===== config.mk =====
export PLATFORM = asap7
export DESIGN_NAME = alu_mul_seq_flat
export DESIGN_NICKNAME = d
export VERILOG_FILES = /design/src/rtl/cpu_types_pkg.sv /design/src/rtl/alu_if.sv /design/src/rtl/alu.sv /design/src/rtl/alu_mul_seq.sv /design/src/flat_wrapper.sv
export SDC_FILE = /design/constraint.sdc
export NUM_CORES = 1
export LEC_CHECK = 0
export ABC_CLOCK_PERIOD_IN_PS = 260
export BUFFER_PORTS_ARGS = -buffer_cell BUFx3_ASAP7_75t_R
export CAP_MARGIN = 20
export CORE_ASPECT_RATIO = 1.2
export CORE_UTILIZATION = 50
export CORNER = TC
export CTS_CLUSTER_DIAMETER = 10
export DETAILED_ROUTE_END_ITERATION = 6
export PLACE_DENSITY = 0.8
export SLEW_MARGIN = 30
export SYNTH_ARGS = -nofsm -noshare
export SYNTH_HDL_FRONTEND = slang
export SYNTH_SLANG_ARGS = --single-unit

===== constraint.sdc =====
# times in ps, capacitances in fF
create_clock -name CLK -period 260 [get_ports CLK]
set_input_delay 52 -clock CLK [delete_from_list [all_inputs] [get_ports CLK]]
set_output_delay 52 -clock CLK [all_outputs]
set_load 10 [all_outputs]

===== src/rtl/cpu_types_pkg.sv =====
// Shared CPU types: machine word, ALU opcodes and the sequential multiplier FSM states.
// MUL_CNT_W sizes the multiplier bit counter for a 32-bit word.
package cpu_types_pkg;

   localparam int WORD_W    = 32;
   localparam int MUL_CNT_W = 5;

   typedef logic [WORD_W-1:0] word_t;

   typedef enum logic [3:0] {
      ALU_SLL  = 4'd0,
      ALU_SRL  = 4'd1,
      ALU_SRA  = 4'd2,
      ALU_ADD  = 4'd3,
      ALU_SUB  = 4'd4,
      ALU_AND  = 4'd5,
      ALU_OR   = 4'd6,
      ALU_XOR  = 4'd7,
      ALU_NOR  = 4'd8,
      ALU_SLT  = 4'd9,
      ALU_SLTU = 4'd10
   } aluop_t;

   typedef enum logic [1:0] {
      IDLE  = 2'd0,
      ADD   = 2'd1,
      SHIFT = 2'd2,
      DONE  = 2'd3
   } mulstate_t;

endpackage


===== src/rtl/alu_if.sv =====
// ALU request/result bundle. Handshake: none -- out and flags are combinational
// from op/a/b within the same cycle; the tb side owns op/a/b, the alu side owns out/flags.
interface alu_if;
   import cpu_types_pkg::*;

   aluop_t op;
   word_t  a;
   word_t  b;
   word_t  out;
   logic   zero_flag;
   logic   negative_flag;
   logic   overflow_flag;

   modport alu (
      input  op, a, b,
      output out, zero_flag, negative_flag, overflow_flag
   );

   modport tb (
      output op, a, b,
      input  out, zero_flag, negative_flag, overflow_flag
   );

endinterface


===== src/rtl/alu.sv =====
// Single-cycle combinational ALU serving alu_if; overflow is signed overflow
// of ADD/SUB only, zero/negative reflect the result word.
module alu
   import cpu_types_pkg::*;
(
   alu_if.alu aluif
);

   word_t      res;
   logic       ovf;
   logic [4:0] shamt;

   assign shamt = aluif.b[4:0];

   always_comb begin
      res = '0;
      ovf = 1'b0;
      case (aluif.op)
         ALU_SLL:  res = aluif.a << shamt;
         ALU_SRL:  res = aluif.a >> shamt;
         ALU_SRA:  res = word_t'($signed(aluif.a) >>> shamt);
         ALU_ADD: begin
            res = aluif.a + aluif.b;
            ovf = (aluif.a[WORD_W-1] == aluif.b[WORD_W-1]) &&
                  (res[WORD_W-1] != aluif.a[WORD_W-1]);
         end
         ALU_SUB: begin
            res = aluif.a - aluif.b;
            ovf = (aluif.a[WORD_W-1] != aluif.b[WORD_W-1]) &&
                  (res[WORD_W-1] != aluif.a[WORD_W-1]);
         end
         ALU_AND:  res = aluif.a & aluif.b;
         ALU_OR:   res = aluif.a | aluif.b;
         ALU_XOR:  res = aluif.a ^ aluif.b;
         ALU_NOR:  res = ~(aluif.a | aluif.b);
         ALU_SLT:  res = {{(WORD_W-1){1'b0}}, ($signed(aluif.a) < $signed(aluif.b))};
         ALU_SLTU: res = {{(WORD_W-1){1'b0}}, (aluif.a < aluif.b)};
         default:  res = '0;
      endcase
   end

   assign aluif.out           = res;
   assign aluif.overflow_flag = ovf;
   assign aluif.zero_flag     = (res == '0);
   assign aluif.negative_flag = res[WORD_W-1];

endmodule


===== src/rtl/alu_mul_seq.sv =====
// Shift-add multiplier (low 32 bits of unsigned product) that borrows the shared ALU
// for every add and multiplicand shift. Define MUL_EARLY_EXIT_EN to stop once no multiplier bits remain.
module alu_mul_seq
   import cpu_types_pkg::*;
#(
   parameter int WIDTH = WORD_W
)(
   input  logic      CLK,
   input  logic      nRST,
   input  logic      start,
   input  word_t     mcand,
   input  word_t     mplier,
   output logic      busy,
   output logic      done,
   output word_t     product,
   output mulstate_t dbg_state,
   alu_if.tb         aluif
);

   localparam logic [MUL_CNT_W-1:0] LAST_CNT = MUL_CNT_W'(WIDTH-1);

   mulstate_t            state_q, state_d;
   word_t                acc_q, acc_d;
   word_t                mc_q, mc_d;
   word_t                mp_q, mp_d;
   word_t                product_q, product_d;
   logic [MUL_CNT_W-1:0] cnt_q, cnt_d;

   always_ff @(posedge CLK or negedge nRST) begin
      if (!nRST) begin
         state_q   <= IDLE;
         acc_q     <= '0;
         mc_q      <= '0;
         mp_q      <= '0;
         cnt_q     <= '0;
         product_q <= '0;
      end else begin
         state_q   <= state_d;
         acc_q     <= acc_d;
         mc_q      <= mc_d;
         mp_q      <= mp_d;
         cnt_q     <= cnt_d;
         product_q <= product_d;
      end
   end

   always_comb begin
      state_d   = state_q;
      acc_d     = acc_q;
      mc_d      = mc_q;
      mp_d      = mp_q;
      cnt_d     = cnt_q;
      product_d = product_q;
      aluif.op  = ALU_ADD;
      aluif.a   = '0;
      aluif.b   = '0;
      busy      = 1'b0;
      done      = 1'b0;

      case (state_q)
         IDLE: begin
            if (start) begin
               mc_d  = mcand;
               mp_d  = mplier;
               acc_d = '0;
               cnt_d = '0;
`ifdef MUL_EARLY_EXIT_EN
               if (mplier == '0)
                  state_d = DONE;
               else
`endif
               state_d = mplier[0] ? ADD : SHIFT;
            end
         end

         ADD: begin
            busy     = 1'b1;
            aluif.op = ALU_ADD;
            aluif.a  = acc_q;
            aluif.b  = mc_q;
            acc_d    = aluif.out;
            state_d  = SHIFT;
         end

         SHIFT: begin
            busy     = 1'b1;
            aluif.op = ALU_SLL;
            aluif.a  = mc_q;
            aluif.b  = word_t'(1);
            mc_d     = aluif.out;
            mp_d     = mp_q >> 1;
            cnt_d    = cnt_q + MUL_CNT_W'(1);
            // mp_q[1] is the bit that becomes the LSB after this shift.
            if (cnt_q == LAST_CNT)
               state_d = DONE;
`ifdef MUL_EARLY_EXIT_EN
            else if ((mp_q >> 1) == '0)
               state_d = DONE;
`endif
            else
               state_d = mp_q[1] ? ADD : SHIFT;
         end

         DONE: begin
            done      = 1'b1;
            product_d = acc_q;
            state_d   = IDLE;
         end

         default: state_d = IDLE;
      endcase
   end

   // Bypass so the result is already visible during the DONE pulse.
   assign product   = (state_q == DONE) ? acc_q : product_q;
   assign dbg_state = state_q;

endmodule

===== src/flat_wrapper.sv =====
// flat-port wrapper written by rule: the top's interface ports become plain ports
module alu_mul_seq_flat import cpu_types_pkg::*;
#(
   parameter int WIDTH = WORD_W
)
  (CLK, nRST, start, mcand, mplier, busy, done, product, dbg_state, aluif_op, aluif_a, aluif_b, aluif_out, aluif_zero_flag, aluif_negative_flag, aluif_overflow_flag);
  alu_if aluif_i ();
  input  logic CLK;
  input  logic nRST;
  input  logic start;
  input  word_t mcand;
  input  word_t mplier;
  output logic busy;
  output logic done;
  output word_t product;
  output mulstate_t dbg_state;
  output wire logic [$bits(aluif_i.op)-1:0] aluif_op;
  output wire logic [$bits(aluif_i.a)-1:0] aluif_a;
  output wire logic [$bits(aluif_i.b)-1:0] aluif_b;
  input wire logic [$bits(aluif_i.out)-1:0] aluif_out;
  input wire logic [$bits(aluif_i.zero_flag)-1:0] aluif_zero_flag;
  input wire logic [$bits(aluif_i.negative_flag)-1:0] aluif_negative_flag;
  input wire logic [$bits(aluif_i.overflow_flag)-1:0] aluif_overflow_flag;
  assign aluif_op = aluif_i.op;
  assign aluif_a = aluif_i.a;
  assign aluif_b = aluif_i.b;
  assign aluif_i.out = aluif_out;
  assign aluif_i.zero_flag = aluif_zero_flag;
  assign aluif_i.negative_flag = aluif_negative_flag;
  assign aluif_i.overflow_flag = aluif_overflow_flag;
  alu_mul_seq #(.WIDTH(WIDTH)) u_core (.CLK(CLK), .nRST(nRST), .start(start), .mcand(mcand), .mplier(mplier), .busy(busy), .done(done), .product(product), .dbg_state(dbg_state), .aluif(aluif_i));
endmodule

==> impl_metrics.json, run 1 <==
{
  "maxCapViolations": 0,
  "via_per_inst": 7.48,
  "grt_pass1_wl_um": 4380,
  "outcome": "finished with violations",
  "globalRouteOverflowTotal": 0,
  "relSlewSlack": 0.644,
  "ys_top_cells_by_count": "DFFASRHQNx1, INVx1, AND3x1, OA21x2",
  "syn_to_final_growth_pct": 45.8,
  "dieArea_um2": 287,
  "drtIter0Drc": 407,
  "cp_slowest_cell": "DFFASRHQNx1",
  "hold_depth": 3,
  "fin_total_pwr_mw": 5.55,
  "critical_path.top_delay_family": "buffers and inverters",
  "path_clk_slew_ps": 15,
  "synth_area_um2": 112,
  "cts_buffers": 17,
  "cpMostUsedCell": "BUFx6f",
  "rsz0062_at_grt": "true",
  "critPathArrivalTime_ps": 300,
  "final_cell_area_um2": 163,
  "layout.nets": 1270,
  "startpoint_type": "flop",
  "cp_max_fo": 10,
  "power_leakage_nw": 142,
  "htreeDepth": 4,
  "wirelength_um": 3140,
  "drt-pass1-iter-count": 4,
  "min_to": "u_core.mc_q[31]",
  "regToRegStartpoint": "u_core.dbg_state[1]",
  "cts_tree": "built",
  "synth_most_common_cell": "DFFASRHQNx1",
  "synth_area_leaders": "DFFASRHQNx1, OA21x2, AO221x1",
  "synth_fa_ha_area_frac": 0,
  "die_x_um": 15.6,
  "drive_gt1_frac": 0.461,
  "required_ps": 208,
  "fin_tns_setup_ps": -9686,
  "routed-wl-m4_um": 395,
  "synth_comb_area_leader": "compound AO/OA/AOI/OAI gates",
  "slew_viol_final": 0,
  "hold_ws_ps": 7.44,
  "grtUsageTotal": 0.118,
  "core_region_area_um2": 220,
  "wl_per_cell_um": 2.41,
  "slowest_delay_ps": 68,
  "m3_wirelength_um": 1650,
  "max-clock-path-buffers": 2,
  "antenna_left": 0,
  "fin_ws_ps": -92.4,
  "wl_m2_um": 946,
  "finalNonFillerCells": 1301,
  "worstSetupPathType": "reg2out",
  "worst_pin_slew_ps": 114,
  "die_h_um": 18.4,
  "rows": 60,
  "dp_hpwl_um": 1830,
  "power_density_mw_per_mm2": 34100,
  "placed_area_um2": 137,
  "worstSetupEndpointType": "primary output",
  "rrSetupSlack_ps": -34,
  "ioPinCount": 206,
  "synth_top_area_frac": 0.455,
  "gp_congestion": 0.578,
  "reg2reg_depth": 11,
  "worstReg2RegEnd": "u_core.mp_q[21]",
  "vias": 9725,
  "io_buffers": 200,
  "grt_max_degree": 72,
  "yosys.area_share.simple": 0.162,
  "ys_ff_latch": 134,
  "clock-root-buffer": "BUFx4",
  "synth_top_area_cell": "DFFASRHQNx1",
  "crit_path_cell_trace": "BUFx6f > INVx5 > AND2x6 > BUFx12f > AO22x2 > BUFx6f",
  "yosysSeqAreaShare": 0.455,
  "multi_input_area_um2": 50.5,
  "grt_pass1_vias": 8475,
  "yosysWarnings": 1,
  "final_core_util": 0.738,
  "hold_violations": 0,
  "period_needed_ps": 352,
  "start_util": 0.506,
  "synth-xor-area-share": 0,
  "synth_ff_type": "DFFASRHQNx1",
  "crit_buf_inv": 4,
  "final.period_utilization": 1.36,
  "cts_sinks": 134,
  "hold_class": "in2reg",
  "synthDistinctLibCells": 36,
  "setup_viol": 146,
  "diodes": 0,
  "hold_start": "aluif_out[31]",
  "drc": 0,
  "irDropWorstVdd_uv": 11400,
  "synthArstFlopShare": 1.00,
  "synth_compound_area_frac": 0.262,
  "placed_cells": 1175,
  "seq_area_um2": 50.8,
  "pre_cts_slack_ps": -5.28,
  "failed_checks": "negative setup slack",
  "syn_avg_cell_area_um2": 0.147,
  "synthCells": 759,
  "clk_latency_ps": 85,
  "fill_cells": 999,
  "skew_ps": 6.45,
  "fmax_mhz": 2840
}
placed cells by master (no fill, tap or decap), types with 10 or more instances in the layout:
master	n
AND3x1	82
NAND2x2	22
BUFx12f	31
BUFx4f	10
AO32x1	32
INVx1	101
TIEHIx1	134
NAND2x1	11
BUFx10	19
OA21x2	95
BUFx3	131
NOR2x1	63
DFFASRHQNx1	134
AO221x1	63
BUFx2	41
AO22x2	32
BUFx6f	104
worst reg2reg max path: cells and delay by family (launching register included):
family                 cells  stage delay, ps
AND/OR/NAND/NOR            1              23
flip-flops                 1              68
buffers and inverters      9             153
AO/OA/AOI/OAI              1              28
how the worst max path moves through the flow:
stage / end / cells past startpoint / startpoint / slack, ps
after CTS: product[2] / 5 / u_core.dbg_state[1] / -90
final: aluif_a[15] / 6 / u_core.dbg_state[1] / -92
after floorplan: aluif_b[10] / 4 / u_core.dbg_state[0] / -13
after global routing: aluif_a[6] / 6 / u_core.dbg_state[1] / -101
after detailed placement: aluif_a[10] / 5 / u_core.dbg_state[0] / -5
after global placement: aluif_a[10] / 5 / u_core.dbg_state[0] / -3
where the power goes:
part,internal [mW],switching (mW)
sequential,1.03,0.201
clock,0.350,0.259
combinational,1.70,2.00
layer usage:
metal | GRT usage | vias to the layer above | share of wire
M7 | 0 | - | 0
M6 | 0 | 0 | 0
M5 | 0.0392 | 2 | 0.047
M4 | 0.0312 | 165 | 0.13
M3 | 0.252 | 938 | 0.52
M2 | 0.256 | 5254 | 0.30
M1 | - | 3366 | -
flip-flops by register name (all words and copies together), names as in the netlist:
signal            cells
u_core.cnt_q          5
u_core.mc_q          32
u_core.mp_q          31
u_core.product_q     32
u_core.dbg_state      2
u_core.acc_q         32
cell type report:
cell class / instances / share of cell area
Tap cell: 120 / 0.0215
Sequential cell: 134 / 0.312
Tie cell: 136 / 0.0366
Clock inverter: 9 / 0.00493
Inverter: 105 / 0.0299
Multi-Input combinational cell: 444 / 0.310
Timing Repair Buffer: 330 / 0.258
Clock buffer: 23 / 0.0263
cell families after synthesis:
| family | Yosys count |
|---|---|
| AND/OR/NAND/NOR | 204 |
| other | 2 |
| buffers and inverters | 183 |
| AO/OA/AOI/OAI | 236 |
| flip-flops | 134 |
what timing repair did:
action / 4_1_cts / 5_1_grt
setup buffers: 15 / 17
setup endpoints to repair: 102 / 166
pin swaps: 20 / 46
resized for setup: 213 / 83
cloned: 6 / 17
hold endpoints to repair: 95 / 5
hold buffers: 35 / 4
(Power assumes the default switching activity.)
==> run 2: changes to the inputs <==
--- a/config.mk
+++ b/config.mk
@@ -18,3 +18,4 @@
 export SYNTH_ARGS = -nofsm -noshare
 export SYNTH_HDL_FRONTEND = slang
 export SYNTH_SLANG_ARGS = --single-unit
+export TNS_END_PERCENT = 10
==> impl_metrics.json, run 2 (synthesized netlist as in run 1, its figures left out) <==
{
  "outcome": "finished with violations",
  "failed_checks": "negative setup slack",
  "worstReg2RegEnd": "u_core.acc_q[20]",
  "startpoint_type": "flop",
  "regToRegStartpoint": "u_core.dbg_state[0]",
  "worstSetupPathType": "reg2out",
  "htreeDepth": 4,
  "period_needed_ps": 410,
  "cts_buffers": 17,
  "worstSetupEndpointType": "primary output",
  "drive_gt1_frac": 0.425,
  "switching_share": 0.454,
  "critPathArrivalTime_ps": 358,
  "relSlewSlack": 0.426,
  "clkPwrFrac": 0.120,
  "hold_class": "in2reg",
  "fill_cells": 1050,
  "antenna_left": 0,
  "grt_max_degree": 83,
  "dieArea_um2": 287,
  "crit_buf_inv": 4,
  "rows": 60,
  "cp_slowest_cell": "AND3x4",
  "final_core_util": 0.693,
  "final.period_utilization": 1.58,
  "cp-endpoint": "aluif_b[23]",
  "required_ps": 208,
  "worst_pin_slew_ps": 184,
  "reg2reg_depth": 6,
  "via_per_inst": 7.31,
  "path_clk_slew_ps": 16,
  "setup_viol": 140,
  "power_density_mw_per_mm2": 33500,
  "p_int_mw": 2.79,
  "critical_path.top_delay_family": "buffers and inverters",
  "drt-pass1-iter-count": 4,
  "syn_to_final_growth_pct": 36.8,
  "grtUsageTotal": 0.117,
  "cts_tree": "built",
  "crit_path_cell_trace": "BUFx6f > INVx6 > BUFx24 > AND3x4 > BUFx12f",
  "io_buffers": 200,
  "fmax_mhz": 2440,
  "irDropWorstVdd_uv": 11900,
  "cp_max_fo": 82,
  "power_leakage_nw": 124,
  "max-clock-path-buffers": 2,
  "final_cell_mix": "BUFx3, DFFASRHQNx1, TIEHIx1",
  "largestRegisters": "u_core.acc_q: 32 flops, u_core.mc_q: 32 flops, u_core.product_q: 32 flops",
  "wirelength_um": 2820,
  "layout.nets": 1238,
  "start_util": 0.506,
  "clk_latency_ps": 84,
  "rsz0062_at_grt": "true",
  "ioPinCount": 206,
  "core_region_area_um2": 220,
  "globalRouteOverflowTotal": 0,
  "fin_ws_ps": -150,
  "rrSetupSlack_ps": -25,
  "hold_violations": 0,
  "drc": 0,
  "critical_path.startpoint": "u_core.dbg_state[0]",
  "power_frac_seq": 0.235,
  "die_x_um": 15.6,
  "slowest_delay_ps": 72,
  "fin_total_pwr_mw": 5.12,
  "cp.depth": 5,
  "clock-root-buffer": "BUFx4",
  "final_common_cell": "BUFx3",
  "diodes": 0,
  "cts_sinks": 134,
  "maxCapViolations": 0,
  "grt_pass1_vias": 8469,
  "comb_power_share": 0.645,
  "dp_hpwl_um": 1860,
  "drtIter0Drc": 281,
  "wl_per_cell_um": 2.22,
  "power_switching_mw": 2.32,
  "vias": 9273,
  "gp_congestion": 0.566,
  "die_h_um": 18.4,
  "slew_viol_final": 0,
  "grt_pass1_wl_um": 4330,
  "skew_ps": 5.40
}
-- run 2: worst min path at each step --
stage / startpoint / endpoint / slack, ps / cells after the start
CTS: aluif_out[31] / u_core.mc_q[31] / 5 / 3
detailed placement: u_core.cnt_q[4] / u_core.cnt_q[4] / 65 / 1
global placement: u_core.cnt_q[4] / u_core.cnt_q[4] / 64 / 1
finish: aluif_out[21] / u_core.mc_q[21] / 7 / 3
floorplan: nRST / u_core.acc_q[0] / 31 / 0
global route: aluif_out[9] / u_core.mc_q[9] / 2 / 3
-- run 2: final cells by class --
class                      count  area [um2]  area share
sequential                   134        50.8       0.333
multi-input combinational    442        48.6       0.318
timing repair buffer         300        34.0       0.223
tie                          136        5.95      0.0389
inverter                     105        4.75      0.0311
clock buffer                  23        4.33      0.0283
tap                          120        3.50      0.0229
clock inverter                 9       0.773     0.00506
-- run 2: timing repair --
action,in CTS,in global routing
hold buffers,36,0
cloned,5,0
pin swaps,20,38
setup endpoints to repair,104,162
resized for setup,182,21
setup buffers,11,0
endpoints found under the hold margin,91,0
-- run 2: power groups by stage --
stage	Clock [mW]	Sequential (mW)	Combinational [mW]
3_3_place_gp	0	1.21	2.88
6_report	0.614	1.20	3.30
4_1_cts	0.617	1.20	3.24
3_5_place_dp	0	1.21	2.91
2_1_floorplan	0	1.19	2.33
5_1_grt	0.639	1.22	3.39
-- run 2: layer usage --
metal / vias up / part of all wire / global-route usage / routed length [um]
M4: 149 / 0.11 / 0.0318 / 311
M1: 3300 / - / - / -
M6: 0 / 0 / 0 / 0
M3: 754 / 0.50 / 0.237 / 1420
M5: 0 / 0.055 / 0.0458 / 156
M2: 5070 / 0.33 / 0.259 / 928
M7: - / 0 / 0 / 0
-- run 2: worst min-delay path: stages --
cell	delay, ps
BUFx2	15
BUFx3	16
AO221x1	22
-- run 2: through the flow --
stage	hold WS, ps	cell area, um2	std cells	setup slack [ps]	TNS (ps)
final	7.46	153	1269	-150	-9722
after global routing	1.68	153	1269	-150	-10916
after CTS	5.24	152	1269	-88.2	-8212
after detailed placement	64.6	136	1185	-13.9	-355
after global placement	64.5	136	1185	-13.2	-346
after floorplan	30.8	118	893	-13.0	-753
==> run 3: changes to the inputs <==
--- a/config.mk
+++ b/config.mk
@@ -9,13 +9,15 @@
 export BUFFER_PORTS_ARGS = -buffer_cell BUFx3_ASAP7_75t_R
 export CAP_MARGIN = 20
 export CORE_ASPECT_RATIO = 1.2
-export CORE_UTILIZATION = 50
+export CORE_UTILIZATION = 49
 export CORNER = TC
 export CTS_CLUSTER_DIAMETER = 10
 export DETAILED_ROUTE_END_ITERATION = 6
-export PLACE_DENSITY = 0.8
+export PLACE_DENSITY = 0.79
 export SLEW_MARGIN = 30
 export SYNTH_ARGS = -nofsm -noshare
 export SYNTH_HDL_FRONTEND = slang
+export SYNTH_HIERARCHICAL = 1
+export SYNTH_MINIMUM_KEEP_SIZE = 0
 export SYNTH_SLANG_ARGS = --single-unit
 export TNS_END_PERCENT = 10
==> impl_metrics.json, run 3 <==
{
  "io_buffers": 200,
  "synth_top_area_frac": 0.497,
  "largestRegisters": "u_core/acc_q: 32 flops, u_core/mc_q: 32 flops, u_core/product_q: 32 flops",
  "ioPinCount": 206,
  "cts_buffers": 17,
  "fin_total_pwr_mw": 5.45,
  "synth-xor-area-share": 0,
  "hold_ws_ps": 5.65,
  "period_needed_ps": 354,
  "wl_per_cell_um": 2.18,
  "grt_max_degree": 47,
  "yosysSeqAreaShare": 0.497,
  "skew_ps": 5.10,
  "drt-pass1-iter-count": 4,
  "wl_m2_um": 831,
  "dieArea_um2": 271,
  "ys_top_cells_by_count": "DFFASRHQNx1, INVx1, NAND2x1, OA21x2, BUFx2",
  "hold_depth": 4,
  "fin_tns_setup_ps": -10046,
  "slew_viol_final": 0,
  "drive_gt1_frac": 0.434,
  "synth_top_area_cell": "DFFASRHQNx1",
  "hold_class": "in2reg",
  "fin_ws_ps": -94.5,
  "rows": 58,
  "yosys.area_share.simple": 0.149,
  "cp_max_fo": 7,
  "final_core_util": 0.716,
  "worstSetupPathType": "reg2out",
  "synth_most_common_cell": "DFFASRHQNx1",
  "rsz0062_at_grt": "true",
  "critical_path.top_delay_family": "buffers and inverters",
  "synth_comb_area_leader": "compound AO/OA/AOI/OAI gates",
  "crit_path_cell_trace": "BUFx3 > OR2x6 > BUFx12f > NAND2x2 > OA21x2 > BUFx6f",
  "critPathArrivalTime_ps": 302,
  "comb_power_share": 0.652,
  "die_h_um": 17.8,
  "synth_ff_type": "DFFASRHQNx1",
  "irDropWorstVdd_uv": 14100,
  "relSlewSlack": 0.568,
  "diodes": 0,
  "final_common_cell": "BUFx3",
  "m3_wirelength_um": 1400,
  "placed_cells": 1128,
  "clkPwrFrac": 0.108,
  "synthDistinctLibCells": 26,
  "outcome": "finished with violations",
  "htreeDepth": 4,
  "grtUsageTotal": 0.117,
  "required_ps": 208,
  "synth_compound_area_frac": 0.261,
  "startpoint_type": "flop",
  "cp.depth": 6,
  "antenna_left": 0,
  "synth_area_um2": 102,
  "failed_checks": "negative setup slack",
  "ys_ff_latch": 134,
  "start_util": 0.497,
  "maxCapViolations": 0,
  "power_leakage_nw": 120,
  "worstReg2RegEnd": "u_core/mp_q[13]",
  "min_to": "u_core/mp_q[27]",
  "routed-wl-m4_um": 292,
  "grt_pass1_wl_um": 4070,
  "setup_viol": 168,
  "via_per_inst": 7.00,
  "yosysWarnings": 33,
  "syn_to_final_growth_pct": 43.9,
  "synthCells": 686,
  "p_int_mw": 2.88,
  "vias": 8471,
  "placed_area_um2": 131,
  "rrSetupSlack_ps": -35,
  "synth_area_leaders": "DFFASRHQNx1, OA21x2, NAND2x1",
  "final_cell_mix": "BUFx3, DFFASRHQNx1, TIEHIx1",
  "clock-root-buffer": "BUFx4",
  "synth_fa_ha_area_frac": 0,
  "cts_tree": "built",
  "wirelength_um": 2630,
  "hold_start": "mplier[27]",
  "max-clock-path-buffers": 2,
  "dp_hpwl_um": 1790,
  "layout.nets": 1185,
  "clk_latency_ps": 83,
  "worst_pin_slew_ps": 138,
  "power_frac_seq": 0.240,
  "syn_avg_cell_area_um2": 0.149,
  "drc": 0,
  "switching_share": 0.471,
  "die_x_um": 15.2,
  "cp_slowest_cell": "DFFASRHQNx1",
  "hold_violations": 0,
  "grt_pass1_vias": 7927,
  "gp_congestion": 0.565,
  "finalNonFillerCells": 1210,
  "pre_cts_slack_ps": -23.2,
  "regToRegStartpoint": "u_core/dbg_state[1]",
  "core_region_area_um2": 205,
  "fmax_mhz": 2820,
  "slowest_delay_ps": 65,
  "final.period_utilization": 1.36,
  "globalRouteOverflowTotal": 0,
  "crit_buf_inv": 3,
  "cts_sinks": 134,
  "drtIter0Drc": 191,
  "worstSetupEndpointType": "primary output",
  "synthArstFlopShare": 1.00,
  "path_clk_slew_ps": 16,
  "power_switching_mw": 2.57,
  "power_density_mw_per_mm2": 37000,
  "reg2reg_depth": 8,
  "final_cell_area_um2": 147
}
## run 3: changes by cell type after synthesis, moves of 8 or more
cell	delta
AND3x1	-61
AO21x1	+37
AO221x1	-63
AO22x1	-12
AO22x2	-19
AOI21x1	+30
BUFx4f	-8
INVx1	-34
NAND2x1	+35
NOR2x1	-29
OA211x2	+29
OA21x2	-27
OAI22x1	+32
OR3x1	+28
## run 3: timing repair
action,CTS,global route
setup buffers,7,3
setup endpoints to repair,139,193
hold buffers,34,1
gates cloned,6,1
endpoints found under the hold margin,71,2
pin swaps,3,8
resized for setup,198,25
## run 3: worst max path at each step
| stage | startpoint | endpoint | slack, ps |
|---|---|---|---|
| 6_report | u_core/dbg_state[1] | product[3] | -94 |
| 5_1_grt | u_core/dbg_state[1] | product[15] | -105 |
| 4_1_cts | u_core/dbg_state[1] | product[20] | -93 |
| 3_5_place_dp | u_core/dbg_state[1] | product[20] | -23 |
| 3_3_place_gp | u_core/dbg_state[1] | product[16] | -21 |
| 2_1_floorplan | u_core/dbg_state[1] | aluif_a[24] | -22 |
## run 3: area by class of cell
class                           count  area (um2)
Inverter                           71        3.27
Tap cell                          116        3.38
Clock inverter                     10       0.889
Multi-Input combinational cell    412        43.7
Tie cell                          136        5.95
Clock buffer                       20        3.92
Sequential cell                   134        50.8
Fill cell                        1004        58.4
Timing Repair Buffer              311        35.2
## run 3: worst min-delay path: stages
cell and delay, ps:
BUFx3 13, INVx1 6, OA211x2 24, AOI21x1 8
## run 3: layer usage
layer | GRT usage | up-vias | part of all wire
M7 | 0 | - | 0
M6 | 0 | 0 | 0
M5 | 0.0341 | 0 | 0.042
M4 | 0.0357 | 135 | 0.11
M3 | 0.252 | 670 | 0.53
M2 | 0.251 | 4640 | 0.32
M1 | - | 3026 | -
## run 3: power by group through the flow
| stage | combinational [mW] | sequential, mW | clock, mW |
|---|---|---|---|
| CTS | 3.49 | 1.30 | 0.588 |
| global placement | 3.06 | 1.31 | 0 |
| finish | 3.55 | 1.31 | 0.588 |
| detailed placement | 3.08 | 1.32 | 0 |
| floorplan | 2.47 | 1.29 | 0 |
| global route | 3.64 | 1.32 | 0.609 |
## run 3: logic make-up (layout without fill, tap and decap cells)
| family | after synthesis | in the layout |
|---|---|---|
| buf+inv | 138 | 412 |
| simple gates | 173 | 173 |
| other cells | 2 | 136 |
| compound gates | 239 | 239 |
| flops | 134 | 134 |
